File: src/rtl/vending_pkg.sv
// Shared types and constants for the vending payment stage.
// Holds the FSM state encoding, coin codes and the coin-to-cents decode.
package vending_pkg;

  localparam int unsigned CREDIT_W = 8;

  typedef enum logic [1:0] {
    StIdle,
    StCollect,
    StVend,
    StChange
  } state_e;

  localparam logic [1:0] Coin5   = 2'd0;
  localparam logic [1:0] Coin10  = 2'd1;
  localparam logic [1:0] Coin25  = 2'd2;
  localparam logic [1:0] Coin100 = 2'd3;

  function automatic logic [CREDIT_W-1:0] coin_value(input logic [1:0] code);
    logic [CREDIT_W-1:0] val;
    unique case (code)
      Coin5:   val = 8'd5;
      Coin10:  val = 8'd10;
      Coin25:  val = 8'd25;
      default: val = 8'd100;
    endcase
    return val;
  endfunction

endpackage

File: src/rtl/vending_payment_ctrl_if.sv
// Coin/selection inputs, dispense handshake and refund outputs of the payment stage.
// The master modport is the environment side; the slave modport is the controller.
interface vending_payment_ctrl_if;
  import vending_pkg::*;

  logic                coin_valid;
  logic [1:0]          coin_type;
  logic                sel_valid;
  logic [CREDIT_W-1:0] sel_price;
  logic                cancel;
  logic                dispense_ack;
  logic                dispense_req;
  logic                payment_ok;
  logic [CREDIT_W-1:0] credit;
  logic                coin_reject;
  logic                change_valid;
  logic [CREDIT_W-1:0] change_amt;

  modport master (
    output coin_valid, coin_type, sel_valid, sel_price, cancel, dispense_ack,
    input  dispense_req, payment_ok, credit, coin_reject, change_valid, change_amt
  );

  modport slave (
    input  coin_valid, coin_type, sel_valid, sel_price, cancel, dispense_ack,
    output dispense_req, payment_ok, credit, coin_reject, change_valid, change_amt
  );

endinterface

File: src/rtl/vending_timeout_ctr.sv
// Inactivity counter: counts while enabled, clears on demand, flags TIMEOUT_CYCLES-1.
// Holds at terminal count rather than wrapping.
module vending_timeout_ctr #(
  parameter int unsigned TIMEOUT_CYCLES = 1000
) (
  input  logic clk,
  input  logic rst_n,
  input  logic clr,
  input  logic en,
  output logic tc
);

  localparam int unsigned CntW = (TIMEOUT_CYCLES > 1) ? $clog2(TIMEOUT_CYCLES) : 1;
  localparam logic [CntW-1:0] TcVal = CntW'(TIMEOUT_CYCLES - 1);

  logic [CntW-1:0] cnt_q;

  always_ff @(posedge clk or negedge rst_n) begin
    if (!rst_n) begin
      cnt_q <= '0;
    end else if (clr) begin
      cnt_q <= '0;
    end else if (en && (cnt_q != TcVal)) begin
      cnt_q <= cnt_q + 1'b1;
    end
  end

  assign tc = (cnt_q == TcVal);

endmodule

File: src/rtl/vending_payment_ctrl.sv
// Payment stage: accumulates coins, latches price, hands off to the dispenser,
// then returns change. Handles cancel and inactivity refund; all outputs registered.
module vending_payment_ctrl
  import vending_pkg::*;
#(
  parameter int unsigned MAX_CREDIT     = 200,
  parameter int unsigned TIMEOUT_CYCLES = 1000
) (
  input logic                  clk,
  input logic                  rst_n,
  vending_payment_ctrl_if.slave bus
);

  state_e              state_q, state_d;
  logic [CREDIT_W-1:0] credit_q, credit_d;
  logic [CREDIT_W-1:0] price_q, price_d;
  logic [CREDIT_W-1:0] change_amt_q, change_amt_d;
  logic                vend_q, vend_d;
  logic                coin_reject_q, coin_reject_d;
  logic                change_valid_q, change_valid_d;

  logic [CREDIT_W:0]   coin_sum;
  logic                coin_fits;
  logic                sel_ok;
  logic [CREDIT_W-1:0] remainder;
  logic                activity;
  logic                timeout;

  // 9-bit sum so a large coin on high credit cannot wrap past the limit check
  assign coin_sum  = {1'b0, credit_q} + {1'b0, coin_value(bus.coin_type)};
  assign coin_fits = (coin_sum <= (CREDIT_W+1)'(MAX_CREDIT));
  assign sel_ok    = bus.sel_valid && (bus.sel_price != '0);
  assign remainder = credit_q - price_q;

  vending_timeout_ctr #(
    .TIMEOUT_CYCLES(TIMEOUT_CYCLES)
  ) u_timeout_ctr (
    .clk  (clk),
    .rst_n(rst_n),
    .clr  ((state_q != StCollect) || activity),
    .en   (state_q == StCollect),
    .tc   (timeout)
  );

  always_comb begin
    state_d        = state_q;
    credit_d       = credit_q;
    price_d        = price_q;
    change_amt_d   = change_amt_q;
    vend_d         = 1'b0;
    coin_reject_d  = 1'b0;
    change_valid_d = 1'b0;
    activity       = 1'b0;

    case (state_q)
      StIdle: begin
        if (sel_ok) price_d = bus.sel_price;
        if (bus.coin_valid) begin
          if (coin_fits) begin
            credit_d = coin_sum[CREDIT_W-1:0];
            state_d  = StCollect;
          end else begin
            coin_reject_d = 1'b1;
          end
        end
      end
      StCollect: begin
        if (bus.cancel || timeout) begin
          state_d        = StChange;
          change_valid_d = 1'b1;
          change_amt_d   = credit_q;
          coin_reject_d  = bus.coin_valid;
        end else if ((price_q != '0) && (credit_q >= price_q)) begin
          // Any coin alongside the hand-off is returned, selection is dropped
          state_d       = StVend;
          vend_d        = 1'b1;
          coin_reject_d = bus.coin_valid;
        end else begin
          if (sel_ok) begin
            price_d  = bus.sel_price;
            activity = 1'b1;
          end
          if (bus.coin_valid) begin
            if (coin_fits) begin
              credit_d = coin_sum[CREDIT_W-1:0];
              activity = 1'b1;
            end else begin
              coin_reject_d = 1'b1;
            end
          end
        end
      end
      StVend: begin
        vend_d        = 1'b1;
        coin_reject_d = bus.coin_valid;
        if (bus.dispense_ack) begin
          vend_d   = 1'b0;
          credit_d = remainder;
          price_d  = '0;
          if (remainder != '0) begin
            state_d        = StChange;
            change_valid_d = 1'b1;
            change_amt_d   = remainder;
          end else begin
            state_d = StIdle;
          end
        end
      end
      StChange: begin
        credit_d      = '0;
        price_d       = '0;
        state_d       = StIdle;
        coin_reject_d = bus.coin_valid;
      end
      default: state_d = StIdle;
    endcase
  end

  always_ff @(posedge clk or negedge rst_n) begin
    if (!rst_n) begin
      state_q        <= StIdle;
      credit_q       <= '0;
      price_q        <= '0;
      change_amt_q   <= '0;
      vend_q         <= 1'b0;
      coin_reject_q  <= 1'b0;
      change_valid_q <= 1'b0;
    end else begin
      state_q        <= state_d;
      credit_q       <= credit_d;
      price_q        <= price_d;
      change_amt_q   <= change_amt_d;
      vend_q         <= vend_d;
      coin_reject_q  <= coin_reject_d;
      change_valid_q <= change_valid_d;
    end
  end

  assign bus.dispense_req = vend_q;
  assign bus.payment_ok   = vend_q;
  assign bus.credit       = credit_q;
  assign bus.coin_reject  = coin_reject_q;
  assign bus.change_valid = change_valid_q;
  assign bus.change_amt   = change_amt_q;

endmodule

File: src/flat_wrapper.sv
// flat-port wrapper written by rule: the top's interface ports become plain ports
module vending_payment_ctrl_flat import vending_pkg::*;
#(
  parameter int unsigned MAX_CREDIT     = 200,
  parameter int unsigned TIMEOUT_CYCLES = 1000
)
  (clk, rst_n, bus_coin_valid, bus_coin_type, bus_sel_valid, bus_sel_price, bus_cancel, bus_dispense_ack, bus_dispense_req, bus_payment_ok, bus_credit, bus_coin_reject, bus_change_valid, bus_change_amt);
  vending_payment_ctrl_if bus_i ();
  input logic clk;
  input logic rst_n;
  input wire logic [$bits(bus_i.coin_valid)-1:0] bus_coin_valid;
  input wire logic [$bits(bus_i.coin_type)-1:0] bus_coin_type;
  input wire logic [$bits(bus_i.sel_valid)-1:0] bus_sel_valid;
  input wire logic [$bits(bus_i.sel_price)-1:0] bus_sel_price;
  input wire logic [$bits(bus_i.cancel)-1:0] bus_cancel;
  input wire logic [$bits(bus_i.dispense_ack)-1:0] bus_dispense_ack;
  output wire logic [$bits(bus_i.dispense_req)-1:0] bus_dispense_req;
  output wire logic [$bits(bus_i.payment_ok)-1:0] bus_payment_ok;
  output wire logic [$bits(bus_i.credit)-1:0] bus_credit;
  output wire logic [$bits(bus_i.coin_reject)-1:0] bus_coin_reject;
  output wire logic [$bits(bus_i.change_valid)-1:0] bus_change_valid;
  output wire logic [$bits(bus_i.change_amt)-1:0] bus_change_amt;
  assign bus_i.coin_valid = bus_coin_valid;
  assign bus_i.coin_type = bus_coin_type;
  assign bus_i.sel_valid = bus_sel_valid;
  assign bus_i.sel_price = bus_sel_price;
  assign bus_i.cancel = bus_cancel;
  assign bus_i.dispense_ack = bus_dispense_ack;
  assign bus_dispense_req = bus_i.dispense_req;
  assign bus_payment_ok = bus_i.payment_ok;
  assign bus_credit = bus_i.credit;
  assign bus_coin_reject = bus_i.coin_reject;
  assign bus_change_valid = bus_i.change_valid;
  assign bus_change_amt = bus_i.change_amt;
  vending_payment_ctrl #(.MAX_CREDIT(MAX_CREDIT), .TIMEOUT_CYCLES(TIMEOUT_CYCLES)) u_core (.clk(clk), .rst_n(rst_n), .bus(bus_i));
endmodule
File: config.mk
export PLATFORM = asap7
export DESIGN_NAME = vending_payment_ctrl_flat
export DESIGN_NICKNAME = d
export VERILOG_FILES = /design/src/rtl/vending_pkg.sv /design/src/rtl/vending_payment_ctrl_if.sv /design/src/rtl/vending_timeout_ctr.sv /design/src/rtl/vending_payment_ctrl.sv /design/src/flat_wrapper.sv
export SDC_FILE = /design/constraint.sdc
export NUM_CORES = 1
export LEC_CHECK = 0
export BUFFER_PORTS_ARGS = -buffer_cell BUFx2_ASAP7_75t_R
export CELL_PAD_IN_SITES_DETAIL_PLACEMENT = 1
export CELL_PAD_IN_SITES_GLOBAL_PLACEMENT = 1
export CORE_MARGIN = 1
export CORE_UTILIZATION = 45
export CORNER = BC
export CTS_BUF_LIST = BUFx8_ASAP7_75t_R
export CTS_CLUSTER_SIZE = 25
export DETAILED_ROUTE_END_ITERATION = 7
export GPL_ROUTABILITY_DRIVEN = 0
export PLACE_DENSITY_LB_ADDON = 0.1
export SLEW_MARGIN = 20
export SYNTH_ARGS = -nofsm -noshare
export SYNTH_HDL_FRONTEND = slang
export SYNTH_SLANG_ARGS = --single-unit
File: constraint.sdc
# times in ps, capacitances in fF
create_clock -name clk -period 300 [get_ports clk]
set_clock_uncertainty 10 [all_clocks]
set_input_delay 15 -clock clk [delete_from_list [all_inputs] [get_ports clk]]
set_output_delay 15 -clock clk [all_outputs]
set_load 1 [all_outputs]
# Yosys cells after proc, flatten, opt, wreduce, memory -nomap -nowiden
# Index checks and enable logic that the tools add are counted.
word_totals:
  reg_bits: 39
  input_bits: 16
  out_inout_bits: 20
  word_cells: 89
classes:
  add_sub_neg: 3
  n_lt_le_gt_ge: 2
  n_eq_ne: 16
  muxes: 44
  reduce_logical: 16
ops:
  columns: ["operator", "n"]
  rows:
  - ["$mux W8", 12]
  - ["$pmux W8 S4", 2]
  - ["$reduce_bool A8 Y1", 3]
  - ["$pmux W7 S3", 1]
  - ["$mux W10", 2]
  - ["$mux W1", 16]
  - ["$pmux W8 S2", 1]
  - ["$mux W2", 6]
  - ["$add A10 B1 Y10 const B", 1]
  - ["$eq A10 B10 Y1 const B", 1]
  - ["$ne A10 B10 Y1 const B", 1]
  - ["$add A8 B7 Y9", 1]
  - ["$le A9 B8 Y1 const B", 1]
  - ["$ge A8 B8 Y1", 1]
  - ["$ne A2 B1 Y1 const B", 4]
  - ["$ne A2 B2 Y1 const B", 4]
  - ["$pmux W2 S4", 1]
  - ["$reduce_and A4 Y1", 2]
  - ["$sub A8 B8 Y8", 1]
  - ["$eq A2 B2 Y1 const B", 3]
  - ["$eq A2 B1 Y1 const B", 2]
  - ["$logic_not A2 Y1", 2]
  - ["$pmux W1 S2", 2]
  - ["$reduce_bool A2 Y1", 2]
  - ["6 further kinds", 9]

# Logic depth before layout (Yosys ltp)
# Gate-level depths: netlist (run 1).
logic_depth:
  ltp_word: 11
  mapped_depth: 14
  depth_no_buf: 12

# Hierarchy
# From an unflattened synthesis (run 1), not the netlist that was laid out.
unflattened:
  hier_cells: 367
  hier_area_um2: 48.362
modules_own_cells:
  columns: ["module", "instances", "cells_per_inst", "area_per_inst_um2", "seq_area_each_um2"]
  rows:
  - ["vending_payment_ctrl", 1, 318, 40.897, 10.993]
  - ["vending_timeout_ctr", 1, 49, 7.465, 3.791]

# Worst setup path before layout (run 1)
# OpenSTA, ideal clock, no wires.
synth_timing:
  kind: "flip-flop to flip-flop"
  start: "register u_core.credit_q[0] (netlist: u_core.bus.credit[0])"
  end: "register u_core.u_timeout_ctr.cnt_q[2]"
  setup_time_ps: 14.8
  arrival_time_ps: 297.5
  t_required_ps: 275.2
  setup_slack_ps: -22.3
  path_stages_with_launch: 13
  path_buffers: 1
  synth_period_minus_slack_ps: 322.3
  path_cell_list: "DFFASRHQNx1 -> BUFx6f -> AO21x1 -> NOR2x1 -> FAx1 -> AND2x2 -> AO21x1 -> AO22x2 -> OR4x1 -> OA211x2 -> OA31x2 -> OAI22x1 -> OA211x2"
synth_between:
  elab_chain_len: 9
  word_cells_on_any_way: 12
  classes_between: "1 x add/sub; 2 x order compare; 6 x mux; 3 x reduce/logical"
synth_rtl:
  columns: ["item", "line", "source"]
  rows:
  - ["start: declaration", "vending_payment_ctrl.sv:15", "logic [CREDIT_W-1:0] credit_q, credit_d;"]
  - ["start signal: assignment", "vending_payment_ctrl.sv:130", "credit_q <= credit_d;"]
  - ["$add A8 B7 Y9", "vending_payment_ctrl.sv:30", "assign coin_sum = {1'b0, credit_q} + {1'b0, coin_value(bus.coin_type)};"]
  - ["$le A9 B8 Y1", "vending_payment_ctrl.sv:31", "assign coin_fits = (coin_sum <= (CREDIT_W+1)'(MAX_CREDIT));"]
  - ["$mux W1", "vending_payment_ctrl.sv:84", "if (coin_fits) begin"]
  - ["$mux W1", "vending_payment_ctrl.sv:83", "if (bus.coin_valid) begin"]
  - ["$mux W1 *", "vending_payment_ctrl.sv:73", "end else if ((price_q != '0) && (credit_q >= price_q)) begin"]
  - ["$mux W1 *", "vending_payment_ctrl.sv:68", "if (bus.cancel || timeout) begin"]
  - ["$mux W1 *", "vending_payment_ctrl.sv:55", "case (state_q)"]
  - ["$logic_or A1 B1 Y1 *", "vending_payment_ctrl.sv:40", ".clr ((state_q != StCollect) || activity),"]
  - ["$mux W10 or $reduce_bool A2 Y1 (tied branches)", null, null]
  - ["end signal: assignment", "vending_timeout_ctr.sv:24", "cnt_q <= cnt_q + 1'b1;"]
  - ["end: declaration", "vending_timeout_ctr.sv:16", "logic [CntW-1:0] cnt_q;"]
# Mark *: on every way between the ends. The rest lies on a longest branch, timed or not.
# A chain may end at the register's enable or synchronous reset.

# Final worst setup path (run 1)
layout_timing:
  start: "register u_core.credit_q[0] (netlist: u_core.bus.credit[0])"
  end: "register u_core.credit_q[7] (netlist: u_core.bus.credit[7])"
layout_between:
  elab_chain_len: 7
  word_cells_on_any_way: 13
  classes_between: "2 x add/sub; 2 x order compare; 1 x eq/ne; 6 x mux; 2 x reduce/logical"
layout_rtl:
  columns: ["item", "line"]
  rows:
  - ["$add A8 B7 Y9", "vending_payment_ctrl.sv:30"]
  - ["$le A9 B8 Y1", "vending_payment_ctrl.sv:31"]
  - ["$mux W8", "vending_payment_ctrl.sv:59, vending_payment_ctrl.sv:84"]
  - ["$mux W8", "vending_payment_ctrl.sv:83"]
  - ["$mux W8", "vending_payment_ctrl.sv:73"]
  - ["$mux W8", "vending_payment_ctrl.sv:68"]
  - ["$pmux W8 S4", "vending_payment_ctrl.sv:55"]
# Several ways; a longest one is shown, not always the timed one. The select of a mux whose other input is x is not followed.

==> results.ini, run 1 <==
[sta]
period_share_pct=104
layout_min_cycle_time_ps=313
finalHoldViolCount=0
rsz0062_at_grt=yes
drv_slew=0
fin_setup_tns_ps=-190
max-slew-margin-rel_pct=58.1
max_freq_ghz=3.20
tightest_slew_ps=134
setup_slack_ps=-12.5
finalSetupViolations=18

[run_status]
status=complete, but fails checks
violations=setup timing

[finish]
antenna_cells=0
final_layout_size_suffix_gt1_share_pct=48.0
area_delta_synth_final_pct=22.8
stdcell_count=534
fin_nets=479
final_area_um2=57.4
fin_util_pct=56.6

[power_and_ir_drop]
p_per_area_nw_per_um2=38200
ir_drop_uv=10600
p_leak_nw=32.6

[worst_setup_path]
start_kind=flop
arrival_ps=332
crit_type=flop to flop
crit_fanout=11
cp.required_ps=319
crit_path_end_kind=flop

[placement]
place_ws_ps=-13.6
dp_hpwl_um=807
placed_cell_area_um2=54.2
dp.cells=505
portBuffers=35

[clock_tree]
root_buffer=BUFx8
cts.clk_slew.worst_paths_ps=13
cts_num_sinks=39
clock_latency_ps=37
cts_buffers=5
cts_tree=done
htree_levels=2
clock_path_buffers=2

[floorplan]
fp-row-count=37
die_y_um=12.2
io_pins=36
start_util_pct=46.1
die_x_um=12.2
die_area_um2=149
core_region_area_um2=101

[global_route]
grt_pass1_wl_mm=1.68
grt_use_total_pct=8.79
grt_pass1_vias=3405
grt_max_degree=40
overflow=0

[route]
post_drt_via_cell_ratio=6.74
vias=3598
postRouteAntennaNets=0
drt_iter0_drc=71
first_pass_iters=4
wire_per_inst_um=1.99
drc=0
wl_mm=1.07

[synth]
seq_area_frac_synth_pct=31.6
syn_inst=340
synth-async-reset-ratio_pct=100
netlist_area_um2=46.7
ys_ff_latch=39
synth.top_cell.area_share_pct=31.6
syn_area_per_cell_um2=0.137
synthTopCellsByCount=39 x DFFASRHQNx1, 34 x INVx1, 25 x AO21x1, 25 x OA211x2, 20 x XNOR2x2
synth_area_leader_cell=DFFASRHQNx1
yosysWarnings=1
synth_ff_type=DFFASRHQNx1
synthTopCellsByArea=DFFASRHQNx1 32%, XNOR2x2 6.9%, OA211x2 6.2%
synth.most_common_cell=DFFASRHQNx1
synth.distinct_cells=48

[min_path]
hold_path_class=input port to asynchronous set/reset pin

[flow_run]
drv_cap=0

==> registers in the layout (all words and copies together), names as in the netlist <==
name                        flops
u_core.state_q                  2
u_core.bus.credit               8
u_core.bus.change_valid         1
u_core.bus.dispense_req         1
u_core.price_q                  8
u_core.bus.change_amt           8
u_core.u_timeout_ctr.cnt_q     10
u_core.bus.coin_reject          1
==> cells in the final DEF (no fill, tap or decap), drive strengths merged, types with 2 or more instances in the layout <==
master / count
AOI21: 17
OA211: 26
OAI21: 11
XNOR2: 25
TIEHI: 39
AND5: 2
AO21: 25
NAND2: 13
OR3: 14
AO32: 2
MAJ: 6
INV: 41
AO22: 2
NOR2: 11
OR4: 8
OR2: 2
AND4: 12
OA21: 15
DFFASRHQN: 39
XOR2: 4
OA31: 3
AND2: 14
BUF: 105
FA: 3
AND3: 12
==> repair_timing <==
| item | 4_1_cts | 5_1_grt |
|---|---|---|
| hold buffers | 12 | 0 |
| pin swaps | 2 | 12 |
| gates resized for setup | 0 | 7 |
| hold endpoints to repair | 42 | 0 |
| setup buffers | 1 | 8 |
| cloned | 1 | 0 |
| endpoints found under the setup margin | 26 | 38 |
==> report_power, final <==
group / leakage (nW) / internal [mW] / total (mW) / switching, mW
logic: 27.3 / 0.888 / 1.65 / 0.761
clock network: 0.946 / 0.0915 / 0.159 / 0.0678
registers: 4.36 / 0.297 / 0.381 / 0.0837
==> layout make-up <==
type,instances,area (µm²)
fillers,759,44.1
multi-input cells,236,27.3
flip-flops and latches,39,14.8
repair buffers,99,8.38
well taps,74,2.16
inverters,40,1.90
tie cells,39,1.71
clock buffers,6,1.05
clock inverters,1,0.0583
==> final timing paths <==
path,startpoint,end,slack [ps],cells after the start
max in group asynchronous,rst_n,u_core.u_timeout_ctr.cnt_q[6]$_DFFE_PN0P_,251,2
hold reg to reg,u_core.bus.change_amt[4]$_DFFE_PN0P_,u_core.bus.change_amt[4]$_DFFE_PN0P_,42,2
setup / recovery,u_core.bus.credit[0]$_DFFE_PN0P_,u_core.bus.credit[7]$_DFFE_PN0P_,-13,13
setup reg to reg,u_core.bus.credit[0]$_DFFE_PN0P_,u_core.bus.credit[7]$_DFFE_PN0P_,-13,13
hold / removal,rst_n,u_core.bus.credit[1]$_DFFE_PN0P_,3,2
min in group clk,bus_sel_price[1],u_core.price_q[1]$_DFFE_PN0P_,3,4
==> metrics by stage <==
stage	power (mW)	hold WS [ps]
after floorplan	1.68	-11.9
after global placement	1.94	20.6
after detailed placement	1.96	20.7
after CTS	2.13	2.78
after global routing	2.27	2.86
final	2.19	2.78
==> metal layers <==
| metal | global-route usage, % | vias to the layer above | routed length [µm] |
|---|---|---|---|
| M7 | 0 | - | 0 |
| M6 | 0 | 0 | 0 |
| M5 | 1.99 | 0 | 25 |
| M4 | 1.79 | 26 | 70 |
| M3 | 18.7 | 149 | 557 |
| M2 | 20.1 | 2052 | 411 |
| M1 | - | 1371 | - |
==> worst max-delay path, stage by stage, from the launching register on <==
cell and delay, ps:
DFFASRHQNx1 43, AO21x1 22, NOR2x1 11, FAx1 23, AND2x2 22, AO21x1 16, AO22x2 20, OR4x1 25
OA211x2 26, OA31x2 24, BUFx6f 17, OAI21x1 12, BUFx3 20, AOI21x1 8
==> cell families (layout without fill, tap and decap cells) <==
family,count (synthesis),after routing,synth area share (%)
fa+ha+maj,9,9,3.00
compound gates,106,107,25.8
buf+inv,65,146,10.5
other cells,1,39,0.0936
simple gates,91,91,18.9
xor+xnor,29,29,10.1
flops,39,39,31.6
Note: power is estimated with default switching activity, not from simulation.
==> run 2: changes to the inputs <==
- ABC_AREA: unset -> 1
- CORE_MARGIN: 1 -> unset
- CORE_UTILIZATION: 45 -> 44
==> run 2 against run 1 <==
  * The run ends with hold timing unresolved
  * Largest power group unchanged
  * Routed wire length increased by 1.3%
  * Setup slack better by 19 ps
  * Largest cell class unchanged
  * First-iteration DRC count increased by 8.5%
  * Die area rose by 10%
  * Hold slack got worse by 7.1 ps
  * Non-clock buffer count shrank 19
  * Sequential share of layout area shrank 1.7 points
  * Sequential power fell by 10%
  * Combinational power fell by 15%
  * Via count rose by 3.1%
  * Register-to-register slack better by 19 ps
==> results.ini, run 2 <==
[clock_tree]
root_buffer=BUFx8
cts_buffers=5
cts.clk_slew.worst_paths_ps=14
clock_path_buffers=2
cts_tree=done
cts_num_sinks=39
htree_levels=2
clock_latency_ps=37

[sta]
max-slew-margin-rel_pct=52.6
tightest_slew_ps=152
max_freq_ghz=3.41
drv_slew=0
period_share_pct=97.9
finalSetupViolations=0
layout_min_cycle_time_ps=294
rsz0062_at_grt=yes
fin_hold_ws_ps=-4.30
fin_setup_tns_ps=0
finalHoldViolCount=6

[synth]
yosysWarnings=1
synthTopCellsByCount=54 x NAND2x1, 50 x INVx1, 47 x OAI21x1
syn_area_per_cell_um2=0.130
synth.top_cell.area_share_pct=28.9
ys_ff_latch=39
seq_area_frac_synth_pct=28.9
synth.most_common_cell=NAND2x1
synth.distinct_cells=34
netlist_area_um2=51.2
synthTopCellsByArea=DFFASRHQNx1 29%, OAI21x1 11%, NAND2x1 9.2%
syn_inst=395
synth_ff_type=DFFASRHQNx1
synth_area_leader_cell=DFFASRHQNx1
synth-async-reset-ratio_pct=100

[route]
first_pass_iters=3
postRouteAntennaNets=0
post_drt_via_cell_ratio=6.32
drc=0
wl_mm=1.08
drt_iter0_drc=77
vias=3710
wire_per_inst_um=1.84

[finish]
layout_commonest_cell=NAND2x1
mostFrequentLayoutCells=54 x NAND2x1, 50 x INVx1, 47 x OAI21x1, 46 x BUFx2
antenna_cells=0
final_area_um2=61.5
final_layout_size_suffix_gt1_share_pct=28.5
largest_reg_flops=10
ff_latch_area_um2=14.8
multiInputGateArea_um2=32.5
area_delta_synth_final_pct=20.1
fin_nets=527
fillers=872
regMostFlops=u_core.u_timeout_ctr.cnt_q

[min_path]
hold_path_class=input port to asynchronous set/reset pin

[worst_setup_path]
crit_type=flop to flop
crit_path_top_delay_cell=DFFASRHQNx1
start_kind=flop
crit_fanout=10
crit_path_end_kind=flop
cp.required_ps=321
arrival_ps=315
slowest_delay_ps=48
crit_chain=NOR2x1, INVx1, AOI21x1, FAx1, INVx1, NAND3x1, NOR2x2, NAND2x2, NAND2x2, NAND2x2, NAND2x2, INVx3, OAI21x1, BUFx3, NAND3x2, AOI21x1
cp_common_cell=NAND2x2

[power_and_ir_drop]
ir_drop_uv=8240
p_leak_nw=33.1
p_per_area_nw_per_um2=31000

[placement]
portBuffers=35
placed_cell_area_um2=58.8
dp_hpwl_um=877

[global_route]
overflow=0
grt_use_total_pct=8.42
grt_pass1_wl_mm=1.77
grt_max_degree=40
grt_pass1_vias=3596

[floorplan]
die_x_um=12.8
die_y_um=12.8
start_util_pct=45.2
io_pins=36
fp-row-count=39
core_region_area_um2=113
die_area_um2=163

[run_status]
violations=hold timing
status=complete, but fails checks

[flow_run]
drv_cap=0

-- run 2: stage by stage --
stage               utilization (%)  std cells  hold slack, ps  total power [mW]  worst slack [ps]
floorplan                         -        433           -11.9              1.51             -42.6
global placement               52.0        561            21.2              1.73              4.30
detailed placement             52.0        561            22.3              1.74              2.63
CTS                            53.7        580            1.74              1.90             0.580
global route                   54.3        587            2.09              1.98             -6.84
finish                         54.3        587           -4.30              1.91              6.33
-- run 2: critical path: cells and delay by family (launching register included) --
kind,cells,cell delay [ps]
DFF,1,48
and+or+nand+nor,8,114
AOI/OAI and AO/OA,3,36
buffers and inverters,4,51
adders and majority gates,1,23
-- run 2: cell families (layout without fill, tap and decap cells) --
family	count (synthesis)	in the layout	share of synthesized area, %
DFF	39	39	28.9
buffers and inverters	69	145	7.52
xor gates and xnor gates	23	23	7.24
AOI/OAI and AO/OA	109	109	23.7
other	1	39	0.0855
adders and majority gates	4	4	1.45
and+or+nand+nor	150	150	31.1
-- run 2: layout make-up --
type                       count  share of cell area [%]
sequential                    39                    24.1
multi-input combinational    286                    52.9
tap                           78                    3.70
inverter                      57                    4.27
clock inverter                 3                   0.380
timing repair buffer          80                    10.5
tie                           39                    2.78
clock buffer                   5                    1.42
-- run 2: per-layer routing --
metal / vias to the layer above / track usage (%) / wire length [µm]
M1: 1454 / - / -
M2: 2109 / 18.5 / 419
M3: 123 / 18.9 / 582
M4: 24 / 1.58 / 57
M5: 0 / 1.56 / 19
M6: 0 / 0 / 0
M7: - / 0 / 0
-- run 2: repair_timing --
action	4_1_cts	5_1_grt
setup endpoints to repair	0	28
endpoints found under the hold margin	47	0
hold buffers	11	0
resized for setup	0	1
setup buffers	0	7
-- run 2: path summary, 6_finish.rpt --
path,cells after the start,endpoint,slack (ps),from
min in group clk,4,u_core.bus.dispense_req$_DFF_PN0_,2,bus_cancel
worst min-delay path,2,u_core.bus.credit[3]$_DFFE_PN0P_,-4,rst_n
worst max-delay path,16,u_core.u_timeout_ctr.cnt_q[3]$_DFFE_PN0P_,6,u_core.bus.credit[0]$_DFFE_PN0P_
worst max register to register,16,u_core.u_timeout_ctr.cnt_q[3]$_DFFE_PN0P_,6,u_core.bus.credit[0]$_DFFE_PN0P_
max in group asynchronous,2,u_core.bus.credit[4]$_DFFE_PN0P_,244,rst_n
worst min register to register,1,u_core.bus.change_amt[2]$_DFFE_PN0P_,28,u_core.bus.change_amt[2]$_DFFE_PN0P_
-- run 2: where the power goes --
group	total [mW]	switching, mW	internal (mW)
registers	0.342	0.0733	0.269
logic	1.40	0.839	0.564
clock network	0.159	0.0784	0.0811
==> run 3: changes to the inputs <==
- CORE_MARGIN: unset -> 1.2
- GPL_TIMING_DRIVEN: unset -> 0
==> run 3 against run 2 <==
  * The flow now finishes without violations
  * Hold slack improved by 4.5 ps
  * Combinational power increased by 4%
  * Setup slack lost 1.3 ps
  * Critical path depth is the same
  * Global-route usage is 0.75 points lower
  * Flip-flop and latch count unchanged
  * Routed wire length shrank 0.19%
  * Power is 2.6% higher
  * Largest cell class unchanged
==> results.ini, run 3 (synthesis results as in run 2) <==
[route]
wire_per_inst_um=1.83
drt_iter0_drc=39
postRouteAntennaNets=0
post_drt_via_cell_ratio=6.26
wl_mm=1.08
drc=0
first_pass_iters=3
vias=3682

[worst_setup_path]
crit_path_top_delay_cell=DFFASRHQNx1
rrSetupSlack_ps=5
crit_type=flop to flop
cp_common_cell=NAND2x2
cp.required_ps=315
critPathTopFamily=simple AND/OR/NAND/NOR gates
crit_path_end_kind=flop
crit_chain=NOR2x1, INVx1, AOI21x1, FAx1, INVx1, NAND3x1, NOR2x2, NAND2x2, NAND2x2, NAND2x2, NAND2x2, INVx3, OAI21x1, NAND2x2, NAND3x1, NAND2x1
slowest_delay_ps=47
crit_fanout=8
start_kind=flop
arrival_ps=309
path_buf_inv=3

[finish]
fin_util_pct=55.1
layout_commonest_cell=NAND2x1
final_layout_size_suffix_gt1_share_pct=29.0
multiInputGateArea_um2=32.5
mostFrequentLayoutCells=54 x NAND2x1, 50 x BUFx2, 49 x INVx1, 47 x OAI21x1
fin_nets=528
ff_latch_area_um2=14.8
largest_reg_flops=10
antenna_cells=0
area_delta_synth_final_pct=21.1
fillers=866
regMostFlops=u_core.u_timeout_ctr.cnt_q

[global_route]
grt_use_total_pct=7.67
grt_pass1_wl_mm=1.74
overflow=0
grt_max_degree=40
grt_pass1_vias=3663

[clock_tree]
cts_num_sinks=39
htree_levels=2
clock_latency_ps=38
clock_path_buffers=2
cts_buffers=5
cts_tree=done
cts.clk_slew.worst_paths_ps=13
root_buffer=BUFx8

[floorplan]
io_pins=36
start_util_pct=45.4
core_region_area_um2=113
die_y_um=13.2
die_area_um2=174
fp-row-count=39
die_x_um=13.2

[placement]
portBuffers=33
dp_hpwl_um=841

[sta]
max_freq_ghz=3.39
layout_min_cycle_time_ps=295
period_share_pct=98.3
rsz0062_at_grt=yes
finalHoldViolCount=0
drv_slew=0
tightest_slew_ps=134
fin_hold_ws_ps=0.248
finalSetupViolations=0
max-slew-margin-rel_pct=58.2
fin_setup_tns_ps=0

[power_and_ir_drop]
total_power_mw=1.95
p_per_area_nw_per_um2=31500
p_leak_nw=33.6
ir_drop_uv=8230

[min_path]
hold_path_class=input port to asynchronous set/reset pin

[run_status]
status=finished clean

[flow_run]
drv_cap=0

[run 3: changes by cell type in the layout (fill, tap and decap cells not counted), sizes merged]
cell | previous run | this run
BUF | 85 | 86
[run 3: what timing repair did]
| action | CTS | global route |
|---|---|---|
| endpoints found under the setup margin | 38 | 37 |
| setup buffers | 13 | 12 |
| hold buffers | 12 | 0 |
| endpoints found under the hold margin | 49 | 0 |
| pin swaps | 6 | 33 |
| resized for setup | 7 | 4 |
[run 3: worst paths after layout]
check	from	depth (start not counted)	endpoint
max	u_core.bus.credit[0]$_DFFE_PN0P_	16	u_core.bus.credit[2]$_DFFE_PN0P_
min	rst_n	2	u_core.bus.change_valid$_DFF_PN0_
max reg2reg	u_core.bus.credit[0]$_DFFE_PN0P_	16	u_core.bus.credit[2]$_DFFE_PN0P_
min reg2reg	u_core.bus.change_amt[1]$_DFFE_PN0P_	1	u_core.bus.change_amt[1]$_DFFE_PN0P_
max in group asynchronous	rst_n	2	u_core.price_q[3]$_DFFE_PN0P_
min in group clk	bus_dispense_ack	4	u_core.bus.dispense_req$_DFF_PN0_
[run 3: area by class of cell]
cell class / count / area share, %
buffer: 12 / 2.14
clock buffer: 5 / 1.41
clock inverter: 3 / 0.306
inverter: 57 / 4.38
multi-input combinational: 286 / 52.4
sequential: 39 / 23.9
tap: 78 / 3.67
tie: 39 / 2.75
timing repair buffer: 69 / 9.06
[run 3: stage by stage]
| step | setup slack (ps) | instances | instance area (µm²) |
|---|---|---|---|
| final | 5.07 | 588 | 62.0 |
| after detailed placement | -76.5 | 544 | 57.5 |
| after CTS | 0.621 | 577 | 60.9 |
| after global routing | -4.28 | 588 | 62.0 |
| after global placement | -74.3 | 544 | 57.5 |
| after floorplan | -42.6 | 433 | 52.8 |
[run 3: metal layers]
layer / GRT usage, % / wire length, µm / up-vias
M5: 2.33 / 33 / 0
M4: 1.50 / 41 / 32
M6: 0 / 0 / 0
M3: 16.8 / 575 / 108
M7: 0 / 0 / -
M2: 16.3 / 427 / 2086
M1: - / - / 1456
[run 3: power by group]
group / switching, mW / total, mW / internal (mW) / leakage, nW
Clock: 0.0745 / 0.154 / 0.0795 / 0.875
Sequential: 0.0666 / 0.336 / 0.269 / 4.23
Combinational: 0.859 / 1.46 / 0.605 / 28.5
Total: 1.00 / 1.95 / 0.954 / 33.6
[run 3: worst reg2reg max path: stages, from the launching register on]
cell	delay [ps]
DFFASRHQNx1	47
NOR2x1	15
INVx1	10
AOI21x1	12
FAx1	24
INVx1	16
NAND3x1	21
NOR2x2	13
NAND2x2	15
NAND2x2	10
NAND2x2	14
NAND2x2	8
INVx3	6
OAI21x1	13
NAND2x2	26
NAND3x1	14
NAND2x1	10
